[src/rtl/bilstm_step_scheduler.sv]
// ---------------------------------------------------------------------------
// bilstm_step_scheduler
//
// Purpose:
//   Shares one LSTM cell datapath between the forward and backward passes of
//   a bidirectional LSTM over a T_STEPS-long window. Jobs are issued
//   interleaved: F t0, B t(T-1), F t1, B t(T-2), ..., F t(T-1), B t0. Each
//   finished hidden vector is written to the concat buffer at {t, dir}. When
//   all 2*T_STEPS jobs are stored, done_store_concat pulses once.
//
// Ports:
//   clk                in   clock, rising edge
//   rst                in   asynchronous, active-high reset
//   start_bilstm       in   1-cycle pulse, begins a window (ignored when busy)
//   cell_done          in   1-cycle pulse from the cell, accepted only in WAIT
//   cell_start         out  1-cycle pulse, launch a cell job
//   cell_dir           out  0 = forward, 1 = backward (held for the whole job)
//   cell_t             out  timestep index of the current job
//   cell_first         out  with cell_start on the first job of each direction
//   store_we           out  1-cycle concat buffer write strobe
//   store_addr         out  concat address {cell_t, cell_dir}
//   done_store_concat  out  1-cycle pulse, whole window stored
//   busy               out  high in every state except IDLE
//   timeout_err        out  sticky WAIT timeout flag (BILSTM_SCHED_TIMEOUT_EN)
//
// Configuration:
//   BILSTM_SCHED_TIMEOUT_EN  when defined, WAIT is bounded to TIMEOUT cycles;
//                            on expiry timeout_err is set and the FSM aborts
//                            to IDLE without storing.
// ---------------------------------------------------------------------------
module bilstm_step_scheduler #(
    parameter int T_STEPS = 10,
    parameter int TW      = $clog2(T_STEPS),
    parameter int TIMEOUT = 1024
) (
    input  logic          clk,
    input  logic          rst,
    input  logic          start_bilstm,
    input  logic          cell_done,
    output logic          cell_start,
    output logic          cell_dir,
    output logic [TW-1:0] cell_t,
    output logic          cell_first,
    output logic          store_we,
    output logic [TW:0]   store_addr,
    output logic          done_store_concat,
    output logic          busy
`ifdef BILSTM_SCHED_TIMEOUT_EN
    ,
    output logic          timeout_err
`endif
);

    if (T_STEPS < 2 || TIMEOUT < 1) begin : g_param_check
        $error("bilstm_step_scheduler: T_STEPS must be >= 2 and TIMEOUT >= 1");
    end

    localparam int CW = $clog2(2 * T_STEPS);
    localparam logic [CW-1:0] LAST_JOB = CW'(2 * T_STEPS - 1);
    localparam logic [TW-1:0] T_LAST   = TW'(T_STEPS - 1);

    localparam logic [2:0] IDLE  = 3'd0;
    localparam logic [2:0] ISSUE = 3'd1;
    localparam logic [2:0] WAIT  = 3'd2;
    localparam logic [2:0] STORE = 3'd3;
    localparam logic [2:0] DONE  = 3'd4;

    logic [2:0]    state_q, state_d;
    logic [TW-1:0] fwd_t_q, fwd_t_d;
    logic [TW-1:0] bwd_t_q, bwd_t_d;
    logic          dir_q,   dir_d;
    logic [CW-1:0] count_q, count_d;

`ifdef BILSTM_SCHED_TIMEOUT_EN
    localparam int WCW = $clog2(TIMEOUT + 1);
    localparam logic [WCW-1:0] WAIT_LAST = WCW'(TIMEOUT - 1);

    logic [WCW-1:0] wait_cnt_q, wait_cnt_d;
    logic           timeout_err_q, timeout_err_d;
`endif

    always_comb begin
        // NOTE: every next-state signal takes its held value first, so no
        // path through the case statement can infer a latch.
        state_d = state_q;
        fwd_t_d = fwd_t_q;
        bwd_t_d = bwd_t_q;
        dir_d   = dir_q;
        count_d = count_q;
`ifdef BILSTM_SCHED_TIMEOUT_EN
        wait_cnt_d    = wait_cnt_q;
        timeout_err_d = timeout_err_q;
`endif
        case (state_q)
            IDLE: begin
                if (start_bilstm) begin
                    fwd_t_d = '0;
                    bwd_t_d = T_LAST;
                    dir_d   = 1'b0;
                    count_d = '0;
                    state_d = ISSUE;
                end
            end
            ISSUE: begin
`ifdef BILSTM_SCHED_TIMEOUT_EN
                wait_cnt_d = '0;
`endif
                state_d = WAIT;
            end
            WAIT: begin
                if (cell_done) begin
                    state_d = STORE;
                end
`ifdef BILSTM_SCHED_TIMEOUT_EN
                else if (wait_cnt_q == WAIT_LAST) begin
                    timeout_err_d = 1'b1;
                    state_d       = IDLE;
                end else begin
                    wait_cnt_d = wait_cnt_q + WCW'(1);
                end
`endif
            end
            STORE: begin
                // Each counter stops at its final timestep; the last job of a
                // direction leaves it in range instead of wrapping.
                if (!dir_q) begin
                    if (fwd_t_q != T_LAST) fwd_t_d = fwd_t_q + TW'(1);
                end else begin
                    if (bwd_t_q != '0) bwd_t_d = bwd_t_q - TW'(1);
                end
                dir_d   = ~dir_q;
                count_d = count_q + CW'(1);
                state_d = (count_q == LAST_JOB) ? DONE : ISSUE;
            end
            DONE:    state_d = IDLE;
            default: state_d = IDLE;
        endcase
    end

    always_ff @(posedge clk or posedge rst) begin
        // NOTE: sequential state is updated with non-blocking assignments so
        // every register samples the pre-edge values of the others.
        if (rst) begin
            state_q <= IDLE;
            fwd_t_q <= '0;
            bwd_t_q <= T_LAST;
            dir_q   <= 1'b0;
            count_q <= '0;
`ifdef BILSTM_SCHED_TIMEOUT_EN
            wait_cnt_q    <= '0;
            timeout_err_q <= 1'b0;
`endif
        end else begin
            state_q <= state_d;
            fwd_t_q <= fwd_t_d;
            bwd_t_q <= bwd_t_d;
            dir_q   <= dir_d;
            count_q <= count_d;
`ifdef BILSTM_SCHED_TIMEOUT_EN
            wait_cnt_q    <= wait_cnt_d;
            timeout_err_q <= timeout_err_d;
`endif
        end
    end

    // Job descriptor is only driven while a job is in flight; outside it the
    // outputs read zero so IDLE/DONE look identical to reset.
    logic job_active;
    assign job_active = (state_q == ISSUE) || (state_q == WAIT) || (state_q == STORE);

    assign cell_start        = (state_q == ISSUE);
    assign cell_first        = (state_q == ISSUE) && (count_q < CW'(2));
    assign cell_dir          = job_active & dir_q;
    assign cell_t            = job_active ? (dir_q ? bwd_t_q : fwd_t_q) : '0;
    assign store_we          = (state_q == STORE);
    assign store_addr        = {cell_t, cell_dir};
    assign done_store_concat = (state_q == DONE);
    assign busy              = (state_q != IDLE);
`ifdef BILSTM_SCHED_TIMEOUT_EN
    assign timeout_err       = timeout_err_q;
`endif

endmodule
[config.mk]
export PLATFORM = ihp-sg13g2
export DESIGN_NAME = bilstm_step_scheduler
export DESIGN_NICKNAME = d
export VERILOG_FILES = /design/src/rtl/bilstm_step_scheduler.sv
export SDC_FILE = /design/constraint.sdc
export NUM_CORES = 1
export LEC_CHECK = 0
export ABC_CLOCK_PERIOD_IN_PS = 1000
export BUFFER_PORTS_ARGS = -buffer_cell sg13g2_buf_4
export CELL_PAD_IN_SITES_DETAIL_PLACEMENT = 0
export CELL_PAD_IN_SITES_GLOBAL_PLACEMENT = 1
export CORE_MARGIN = 22
export CORE_UTILIZATION = 30
export DETAILED_ROUTE_END_ITERATION = 16
export PLACE_DENSITY_LB_ADDON = 0.1
export SETUP_SLACK_MARGIN = 0.5
export SLEW_MARGIN = 10
export SYNTH_ARGS = -nofsm -noshare
export SYNTH_HDL_FRONTEND = slang
export SYNTH_SLANG_ARGS = --single-unit
export TNS_END_PERCENT = 30
[constraint.sdc]
create_clock -name clk -period 1 [get_ports clk]
set_input_delay 0.15 -clock clk [delete_from_list [all_inputs] [get_ports clk]]
set_output_delay 0.15 -clock clk [all_outputs]
set_load 0.05 [all_outputs]
==> results of run 1 <==
placed cells by master (no fill, tap or decap), types with 2 or more instances in the layout:
cell type  instances
xnor2_1            2
buf_8             10
nand2b_2           2
inv_4              2
or2_1              2
nor3_1             2
nand3_1            6
nor2b_1            3
mux2_1             2
nor2_2             5
buf_2             10
dfrbpq_2           4
nand3b_1           2
nand2b_1          10
nor4_1             4
and2_1             3
a21oi_2            3
inv_1             10
buf_4             14
dfrbpq_1          13
nor2_1            10
buf_1             14
nand2_1            6
o21ai_1           10
a21oi_1           13
nor2b_2            2
worst max-delay path: cells and delay by family, from the launching register on:
family,cells,cell delay (ns)
buffers and inverters,2,0.19
AND/OR/NAND/NOR,1,0.18
flip-flops,1,0.19
AO/OA/AOI/OAI,1,0.12
flip-flops by register name, summed over array words and instances, names as in the netlist:
name and cells:
dir_q 1, count_q 5, fwd_t_q 4, state_q 3
bwd_t_q 4
layout make-up:
class / instances / area share, %
clock buffer: 5 / 2.87
clock inverter: 3 / 0.646
inverter: 10 / 2.66
multi-input combinational: 96 / 38.5
sequential: 17 / 33.2
timing repair buffer: 43 / 22.1
worst min-delay path by stage:
| stage | start | endpoint | slack (ns) | cells after the start |
|---|---|---|---|---|
| 6_report | cell_done | state_q[0] | 0.23 | 5 |
| 5_1_grt | cell_done | state_q[0] | 0.24 | 5 |
| 4_1_cts | cell_done | state_q[0] | 0.21 | 5 |
| 3_5_place_dp | count_q[4] | count_q[4] | 0.31 | 1 |
| 3_3_place_gp | count_q[4] | count_q[4] | 0.30 | 1 |
| 2_1_floorplan | count_q[4] | count_q[4] | 0.28 | 1 |
cell families after synthesis:
logic type / after synthesis / share of synthesized area, %
mux: 2 / 1.90
buf+inv: 20 / 8.93
simple gates: 63 / 29.7
xor+xnor: 3 / 2.28
flops: 17 / 43.6
compound gates: 28 / 13.6
where the power goes:
group / total, mW / switching, mW / internal (mW)
combinational: 2.17 / 1.18 / 0.985
sequential: 1.44 / 0.174 / 1.26
clock: 0.367 / 0.174 / 0.193
total: 3.97 / 1.53 / 2.44
per-stage QoR:
stage	setup TNS [ns]	utilization (%)
6_report	-0.178	42.0
5_1_grt	-1.26	42.0
4_1_cts	-0.421	40.9
3_5_place_dp	0	36.5
3_3_place_gp	0	36.5
2_1_floorplan	-0.00867	-
layer usage:
metal | up-vias | global-route usage [%] | wire, um
Metal5 | - | 0 | 0
Metal4 | 0 | 0 | 76
Metal3 | 15 | 6.23 | 1810
Metal2 | 443 | 9.23 | 2110
Metal1 | 536 | - | -
what timing repair did:
action / CTS / global route
setup buffers: 11 / 1
resized for setup: 18 / 9
pin swaps: 10 / 13
setup endpoints to repair: 32 / 32
==> results by group, run 1 <==
Critical path
  • CP Class: flop to output pin
  • Ordered cell list for the critical path: buf_2 -> or2_2 -> a21oi_2 -> buf_8
  • Slowest cell on the critical path: dfrbpq_2
  • Setup slack, reg-to-reg: -0.01 ns
  • Crit. Startpoint: state_q[2]
  • Critical Path Source Type: flop
  • R2r startpoint: state_q[1]
  • Reg2Reg Depth: 6
  • Slowest stage delay, CP: 0.19 ns
  • Crit Path Max Fanout: 5
  • Crit end category: output pin
  • Reg-to-reg endpoint: count_q[2]
  • CP Data Arrival Time: 0.88 ns
  • Crit path to: cell_t[0]
  • WP data required: 0.85 ns

Floorplanning
  • Die extent in x: around 120 um
  • CORE AREA: about 6000 um2
  • Boundary Pins: 19
  • Initial Util: 31.7%
  • Tapcell Cnt: 0
  • Die area: between 15000 and 20000 um2
  • Die height: 124 um
  • Row count: 20

Finish
  • Area grow syn2layout: 32.3%
  • Area of the multi-input gates: 973 um2
  • Register area: between 800 and 900 um2
  • Non-filler instance count after layout: 174
  • Nets: between 150 and 200
  • Proportion of layout cells with a drive suffix above 1: 33.3%
  • Final Cell Area: 2530 um2
  • N_diodes: 0
  • Fill cells: ~390

Power
  • Final Power: between 3 and 4 mW
  • VDD IR max: 10700 uV
  • Leakage: 233 nW
  • PD cells: 1570 nW/um2

Timing
  • Slew Viols, Final: 0
  • FMAX: ~980 MHz
  • Hold Slack: 0.233 ns
  • # setup viols final: 11
  • Final period util: 103%
  • Min Clock Period, post-route: 1.03 ns
  • Final Hold Viols: 0
  • Slew Limit Headroom: 93.8%
  • Clock Skews: 0.00665 ns
  • RSZ-0062 raised after global routing: true
  • Worst Slack Setup Final: -0.0252 ns
  • Least-Margin Pin Slew: 0.156 ns
  • Max-fanout violation count: 0

Place
  • Placed insts: 154
  • Final HPWL DP: 3.18 mm
  • Pre-CTS setup slack: 0.0686 ns
  • Post-DP Area: roughly 2200 um2
  • Number of port buffers: 18
  • GP Congestion: 0.506

Clocking
  • Hold-fix buffers, CTS: 0
  • Clock Path Buffers: 2
  • Root Buffer: buf_4
  • H-tree Lvls: 2
  • Clock transition at path regs: approximately 0.04 ns
  • Worst skew pair latency: 0.19 ns
  • Total CTS buffers: 5
  • TritonCTS clock tree: done
  • CTS sink cnt: 17

Synthesis
  • Most frequent cell after synthesis: dfrbpq_1
  • Mapped Area: 1910 um2
  • Register area share after synthesis: 43.6%
  • Post-synth top flop: dfrbpq_1
  • Average size of a mapped cell: between 10 and 15 um2
  • Largest cells by area after synthesis: dfrbpq_1, a21oi_1, nor2_1
  • Area leader, netlist: dfrbpq_1
  • Top cell type's share of synthesized area: 43.6%
  • Synth unique cells: 27
  • Cells after Synth: 133
  • Syn nets: 137
  • YS warnings: 1
  • Top cells by count, synth: dfrbpq_1, a21oi_1, nor2_1, nand2b_1
  • Yosys reg bits: 17

Drt
  • Vias: 994
  • DRT Wirelength: 4.00 mm
  • Residual DRC: 0
  • Final antenna-violating net count: 0
  • WL/cell: roughly 23 um
  • Vias/cell: 5.71
  • First-pass DRT Iterations: 4
  • DRT iter0 DRCs: 50

Job
  • Max_cap viols: 0

Status
  • Status: finished, violations left
  • Violated checks: negative setup slack

GRT
  • Number of global-route vias before repair: 1012
  • Initial antenna violation count: 0
  • Gr ovfl total: 0
  • All-Layer GR Usage: 3.77%
  • Largest net degree at the start of global routing: 9
  • Global-route wire length before repair: 6.40 mm

Min path
  • Hold Path Class: primary input to flop
Note: power is estimated with default switching activity, not from simulation.
==> run 2: changes to the inputs <==
--- a/config.mk
+++ b/config.mk
@@ -6,5 +6,5 @@
 export NUM_CORES = 1
 export LEC_CHECK = 0
-export ABC_CLOCK_PERIOD_IN_PS = 1000
+export ABC_CLOCK_PERIOD_IN_PS = 900
 export BUFFER_PORTS_ARGS = -buffer_cell sg13g2_buf_4
 export CELL_PAD_IN_SITES_DETAIL_PLACEMENT = 0
==> constraint.sdc (replaced) <==
create_clock -name clk -period 0.9 [get_ports clk]
set_input_delay 0 -clock clk [delete_from_list [all_inputs] [get_ports clk]]
set_output_delay 0 -clock clk [all_outputs]
set_load 0.05 [all_outputs]
==> results by group, run 2 (synthesized netlist as in run 1, its figures left out) <==
Drt
  • DRT Wirelength: 4.01 mm (+0.45%)
  • First-pass DRT Iterations: 4 (unchanged)
  • Final antenna-violating net count: 0 (unchanged)
  • Residual DRC: 0 (unchanged)
  • Vias/cell: 5.77 (+0.93%)
  • Vias: 1009 (+1.5%)
  • WL/cell: 22.9 um (-0.12%)
  • DRT iter0 DRCs: 35 (-30%)

Power
  • Clock power share: 8.8% (-0.4 points)
  • Final Power: 4.57 mW (+15%)
  • PD cells: 1730 nW/um2 (+10%)
  • Sequential group share of total power: 34.6% (-1.6 points)
  • Leakage: 226 nW (-3.1%)
  • VDD IR max: 8420 uV (-21%)
  • Internal: 2.83 mW (+16%)
  • Sw Pwr: 1.73 mW (+13%)
  • Switching Share: 37.9% (-0.61 points)
  • Logic pwr share: 56.5% (+1.9 points)

Critical path
  • Top cell by count, worst path: buf_8
  • Critical Path Source Type: flop
  • Slowest stage delay, CP: 0.22 ns (+0.03 ns)
  • CP Data Arrival Time: 0.94 ns (+0.06 ns)
  • WP data required: 0.90 ns (+0.05 ns)
  • CP bufs+invs: 2 (unchanged)
  • Delay-heaviest family, CP: flip-flops
  • Ordered cell list for the critical path: buf_8 -> nor2_2 -> or2_2 -> a21oi_2 -> buf_8
  • Crit end category: output pin
  • Crit Path Max Fanout: 5 (unchanged)
  • Slowest cell on the critical path: dfrbpq_2
  • CP Class: flop to output pin

Finish
  • Non-filler instance count after layout: 175 (+0.57%)
  • Proportion of layout cells with a drive suffix above 1: 37.1% (+3.8 points)
  • Commonest non-fill, non-tap cells in the layout: buf_1, buf_4, a21oi_1, buf_8
  • Nets: 178 (+0.56%)
  • Area grow syn2layout: 37.8%
  • N_diodes: 0 (unchanged)
  • Final Cell Area: 2630 um2 (+4.2%)
  • Most flops, register: count_q
  • Top Registers: count_q (5), bwd_t_q (4), fwd_t_q (4)
  • Max FFs per register: 5 (unchanged)
  • Commonest non-fill, non-tap cell in the layout: buf_1

Floorplanning
  • CORE AREA: 6020 um2 (unchanged)
  • Row count: 20 (unchanged)
  • Boundary Pins: 19 (unchanged)
  • Die area: 15300 um2 (unchanged)
  • Die extent in x: 124 um (unchanged)
  • Tapcell Cnt: 0 (unchanged)
  • Initial Util: 31.7% (unchanged)
  • Die height: 124 um (unchanged)

Clocking
  • CTS sink cnt: 17 (unchanged)
  • Total CTS buffers: 5 (unchanged)
  • H-tree Lvls: 2 (unchanged)
  • TritonCTS clock tree: done
  • Root Buffer: buf_4
  • Clock transition at path regs: 0.04 ns (about the same)
  • Worst skew pair latency: 0.18 ns (about the same)
  • Clock Path Buffers: 2 (unchanged)

Timing
  • Final period util: 104%
  • Fin Setup TNS: -0.240 ns (-0.0618 ns)
  • Final Hold Viols: 0 (unchanged)
  • Slew Limit Headroom: 90.7% (-3.1 points)
  • FMAX: 1070 MHz
  • RSZ-0062 raised after global routing: true
  • Slew Viols, Final: 0 (unchanged)
  • Hold Slack: 0.0686 ns (-0.164 ns)
  • Max-fanout violation count: 0 (unchanged)
  • Least-Margin Pin Slew: 0.233 ns (+0.0774 ns)
  • Clock Skews: 0.00336 ns (-0.00329 ns)
  • Worst Slack Setup Final: -0.0355 ns (-0.0103 ns)
  • Min Clock Period, post-route: between 0.9 and 1 ns
  • # setup viols final: 11 (unchanged)

Place
  • GP Congestion: 0.496 (-2.0%)
  • Post-DP Area: 2240 um2 (+1.6%)
  • Placed insts: 158 (+2.6%)
  • Final HPWL DP: 3.05 mm (-4.1%)
  • Number of port buffers: 18 (unchanged)

Min path
  • Hold Path Class: primary input to async pin

GRT
  • Global-route wire length before repair: 6.54 mm (+2.1%)
  • Number of global-route vias before repair: 1030 (+1.8%)
  • Gr ovfl total: 0 (unchanged)
  • All-Layer GR Usage: 3.79% (+0.013 points)
  • Largest net degree at the start of global routing: 9 (unchanged)
  • Initial antenna violation count: 0 (unchanged)

Job
  • Max_cap viols: 0 (unchanged)

Status
  • Status: finished, violations left
  • Violated checks: negative setup slack
==> run 2: cell count changes in the layout (fill, tap and decap cells not counted), sizes merged <==
| cell | change |
|---|---|
| buf | +1 |
==> run 2: per-layer routing <==
layer	GRT usage [%]	vias up	wire length, um
Metal3	5.33	15	1670
Metal2	10.5	458	2280
Metal1	-	536	-
Metal5	0	-	0
Metal4	0	0	61
==> run 2: layout make-up <==
cell class	instances	area [um2]
Clock buffer	5	72.6
Timing Repair Buffer	44	630
Sequential cell	17	844
Multi-Input combinational cell	96	1010
Fill cell	396	3390
Clock inverter	3	16.3
Inverter	10	61.7
==> run 2: repair_timing <==
item / CTS / global route
setup endpoints to repair: 32 / 40
pin swaps: 14 / 11
setup buffers: 8 / 1
gates resized for setup: 33 / 5
hold buffers: 0 / 0
==> run 2: per-stage QoR <==
step,setup slack [ns],utilization [%]
3_3_place_gp,0.0198,37.1
4_1_cts,-0.0503,43.3
5_1_grt,-0.104,43.7
3_5_place_dp,0.0140,37.1
6_report,-0.0355,43.7
2_1_floorplan,0.0457,-
==> run 2: worst register-to-register path: stages (launching register included) <==
cell and delay [ns]:
dfrbpq_2 0.22, buf_8 0.08, buf_1 0.07, nor2b_2 0.11, nor2b_2 0.13, a21oi_2 0.06
mux2_1 0.12
==> run 2: worst paths after layout <==
| kind | from | end | slack, ns | depth (start not counted) |
|---|---|---|---|---|
| min in group clk | cell_done | state_q[0] | 0.09 | 5 |
| worst max-delay path | state_q[1] | cell_t[0] | -0.04 | 5 |
| worst max register to register | state_q[1] | fwd_t_q[0] | 0 | 6 |
| max in group asynchronous | rst | count_q[0] | 0.53 | 3 |
| worst min register to register | state_q[2] | state_q[1] | 0.29 | 1 |
| worst min-delay path | rst | bwd_t_q[0] | 0.07 | 2 |
==> run 2: power groups by stage <==
| stage | logic, mW | clock network (mW) | registers, mW |
|---|---|---|---|
| after floorplan | 1.74 | 0 | 1.52 |
| after global placement | 2.08 | 0 | 1.58 |
| after detailed placement | 2.08 | 0 | 1.58 |
| after CTS | 2.56 | 0.413 | 1.57 |
| after global routing | 2.78 | 0.443 | 1.61 |
| final | 2.58 | 0.403 | 1.58 |
==> run 3: changes to the inputs <==
Settings changed: ABC_CLOCK_PERIOD_IN_PS 900 to 1150.
Clock period 0.9 ns to 1.15 ns, I/O delays scaled along.
==> results by group, run 3 (synthesized netlist as in run 1, its figures left out) <==
Power
  • Internal: 2.06 mW (-27%)
  • PD cells: 1370 nW/um2 (-21%)
  • Leakage: 234 nW (+3.7%)
  • VDD IR max: 8200 uV (-2.5%)
  • Logic pwr share: 52.9% (-3.6 points)
  • Sequential group share of total power: 37.6% (+3.0 points)
  • Clock power share: 9.5% (+0.7 points)
  • Sw Pwr: 1.29 mW (-25%)
  • Switching Share: 38.6% (+0.64 points)

Critical path
  • Crit end category: flop
  • CP Class: flop to flop
  • Crit Path Max Fanout: 6 (+1)
  • WP data required: 1.22 ns (+0.32 ns)
  • Reg-to-reg endpoint: count_q[4]
  • Setup slack, reg-to-reg: 0.24 ns (+0.24 ns)
  • CP Data Arrival Time: 0.98 ns (+0.04 ns)
  • R2r startpoint: state_q[0]
  • Reg2Reg Depth: 6 (unchanged)
  • Critical Path Source Type: flop

Job
  • Max_cap viols: 0 (unchanged)

Drt
  • Residual DRC: 0 (unchanged)
  • DRT iter0 DRCs: 37 (+5.7%)
  • DRT Wirelength: 3.96 mm (-1.2%)
  • Metal2 wire length: 2.13 mm (-6.5%)
  • Final antenna-violating net count: 0 (unchanged)
  • Metal3 WL: 1.82 mm (+9.0%)
  • WL/cell: 23.6 um (+2.9%)
  • Routed Metal4 length: 10 um (-84%)
  • First-pass DRT Iterations: 4 (unchanged)
  • Vias/cell: 5.67 (-1.6%)
  • Vias: 953 (-5.6%)

Timing
  • Min Clock Period, post-route: 0.913 ns
  • FMAX: 1100 MHz
  • Clock Skews: 0.00169 ns (-0.00167 ns)
  • Hold Slack: 0.0932 ns (+0.0246 ns)
  • Final period util: 79.4%
  • Least-Margin Pin Slew: 0.193 ns (-0.0401 ns)
  • Slew Limit Headroom: 92.3% (+1.6 points)
  • Fin Setup TNS: 0 ns (+0.240 ns)
  • RSZ-0062 raised after global routing: true
  • Max-fanout violation count: 0 (unchanged)
  • Slew Viols, Final: 0 (unchanged)
  • Final Hold Viols: 0 (unchanged)
  • # setup viols final: 0 (-11)

Floorplanning
  • Boundary Pins: 19 (unchanged)
  • Die extent in x: 124 um (unchanged)
  • Die height: 124 um (unchanged)
  • Tapcell Cnt: 0 (unchanged)
  • Die area: 15300 um2 (unchanged)
  • CORE AREA: 6020 um2 (unchanged)
  • Row count: 20 (unchanged)
  • Initial Util: 31.7% (unchanged)

Place
  • Placed insts: 149 (-5.7%)
  • GP Congestion: 0.504 (+1.5%)
  • Number of port buffers: 18 (unchanged)
  • Post-DP Area: 2160 um2 (-3.2%)
  • Final HPWL DP: 3.05 mm (about the same)

GRT
  • All-Layer GR Usage: 3.73% (-0.059 points)
  • Gr ovfl total: 0 (unchanged)
  • Initial antenna violation count: 0 (unchanged)
  • Largest net degree at the start of global routing: 9 (unchanged)
  • Global-route wire length before repair: 6.27 mm (-4.1%)
  • Number of global-route vias before repair: 1015 (-1.5%)

Clocking
  • Worst skew pair latency: 0.18 ns (about the same)
  • TritonCTS clock tree: done
  • Clock Path Buffers: 2 (unchanged)
  • Hold-fix buffers, CTS: 0 (unchanged)
  • H-tree Lvls: 2 (unchanged)
  • Total CTS buffers: 5 (unchanged)
  • CTS sink cnt: 17 (unchanged)
  • Root Buffer: buf_4
  • Clock transition at path regs: 0.04 ns (about the same)

Finish
  • Non-filler instance count after layout: 168 (-4.0%)
  • Commonest non-fill, non-tap cells in the layout: buf_4, a21oi_1, dfrbpq_1, buf_1, inv_1
  • Commonest non-fill, non-tap cell in the layout: buf_4
  • Nets: 171 (-3.9%)
  • N_diodes: 0 (unchanged)
  • Max FFs per register: 5 (unchanged)
  • Most flops, register: count_q
  • Final Cell Area: 2450 um2 (-6.8%)
  • Proportion of layout cells with a drive suffix above 1: 31.0% (-6.2 points)
  • Area grow syn2layout: 28.4%
  • Top Registers: count_q (5), bwd_t_q (4), fwd_t_q (4)

Min path
  • Hold Path Stages: 5
  • WHS Endpoint: state_q[0]
  • Hold Startpoint: cell_done
  • Hold Path Class: primary input to flop

Status
  • Status: finished clean
-- run 3: changes by cell type in the layout (fill, tap and decap cells not counted), sizes merged --
cell | previous run | this run
buf | 49 | 42
-- run 3: timing repair --
action / CTS / global route
pin swaps: 5 / 0
setup buffers: 8 / 3
setup endpoints to repair: 32 / 31
resized for setup: 12 / 8
-- run 3: power by group through the flow --
stage	sequential (mW)	combinational, mW	clock (mW)
2_1_floorplan	1.19	1.36	0
3_3_place_gp	1.27	1.54	0
3_5_place_dp	1.27	1.54	0
4_1_cts	1.27	1.69	0.324
5_1_grt	1.29	1.91	0.351
6_report	1.26	1.77	0.318
-- run 3: area by class of cell --
type                            instances  area (um2)
Clock inverter                          3        16.3
Sequential cell                        17         840
Inverter                               10        58.1
Multi-Input combinational cell         96         965
Clock buffer                            5        72.6
Timing Repair Buffer                   37         501
Fill cell                             400        3570
-- run 3: how the worst max path moves through the flow --
stage	from	to	slack, ns
2_1_floorplan	state_q[1]	store_addr[1]	0.30
3_3_place_gp	state_q[2]	fwd_t_q[3]	0.23
3_5_place_dp	state_q[1]	count_q[2]	0.16
4_1_cts	state_q[0]	cell_dir	0.22
5_1_grt	state_q[0]	bwd_t_q[2]	0.16
6_report	state_q[0]	count_q[4]	0.24
-- run 3: metal layers --
metal   vias to the layer above  share of wire [%]  GRT usage, %
Metal1                      523                  -             -
Metal3                        4                 46          5.84
Metal2                      426                 54          9.53
Metal4                        0               0.25             0
Metal5                        -                  0             0
-- run 3: metrics by stage --
stage,power (mW),util [%],worst slack [ns]
2_1_floorplan,2.55,-,0.296
3_3_place_gp,2.81,35.9,0.234
3_5_place_dp,2.81,35.9,0.157
4_1_cts,3.28,39.6,0.224
5_1_grt,3.55,40.7,0.160
6_report,3.35,40.7,0.237
-- run 3: critical path, stage by stage (launching register included) --
cell and delay [ns]:
dfrbpq_2 0.20, buf_2 0.10, nand3b_1 0.11, buf_2 0.12, or3_1 0.16, nand3_1 0.05
o21ai_1 0.04
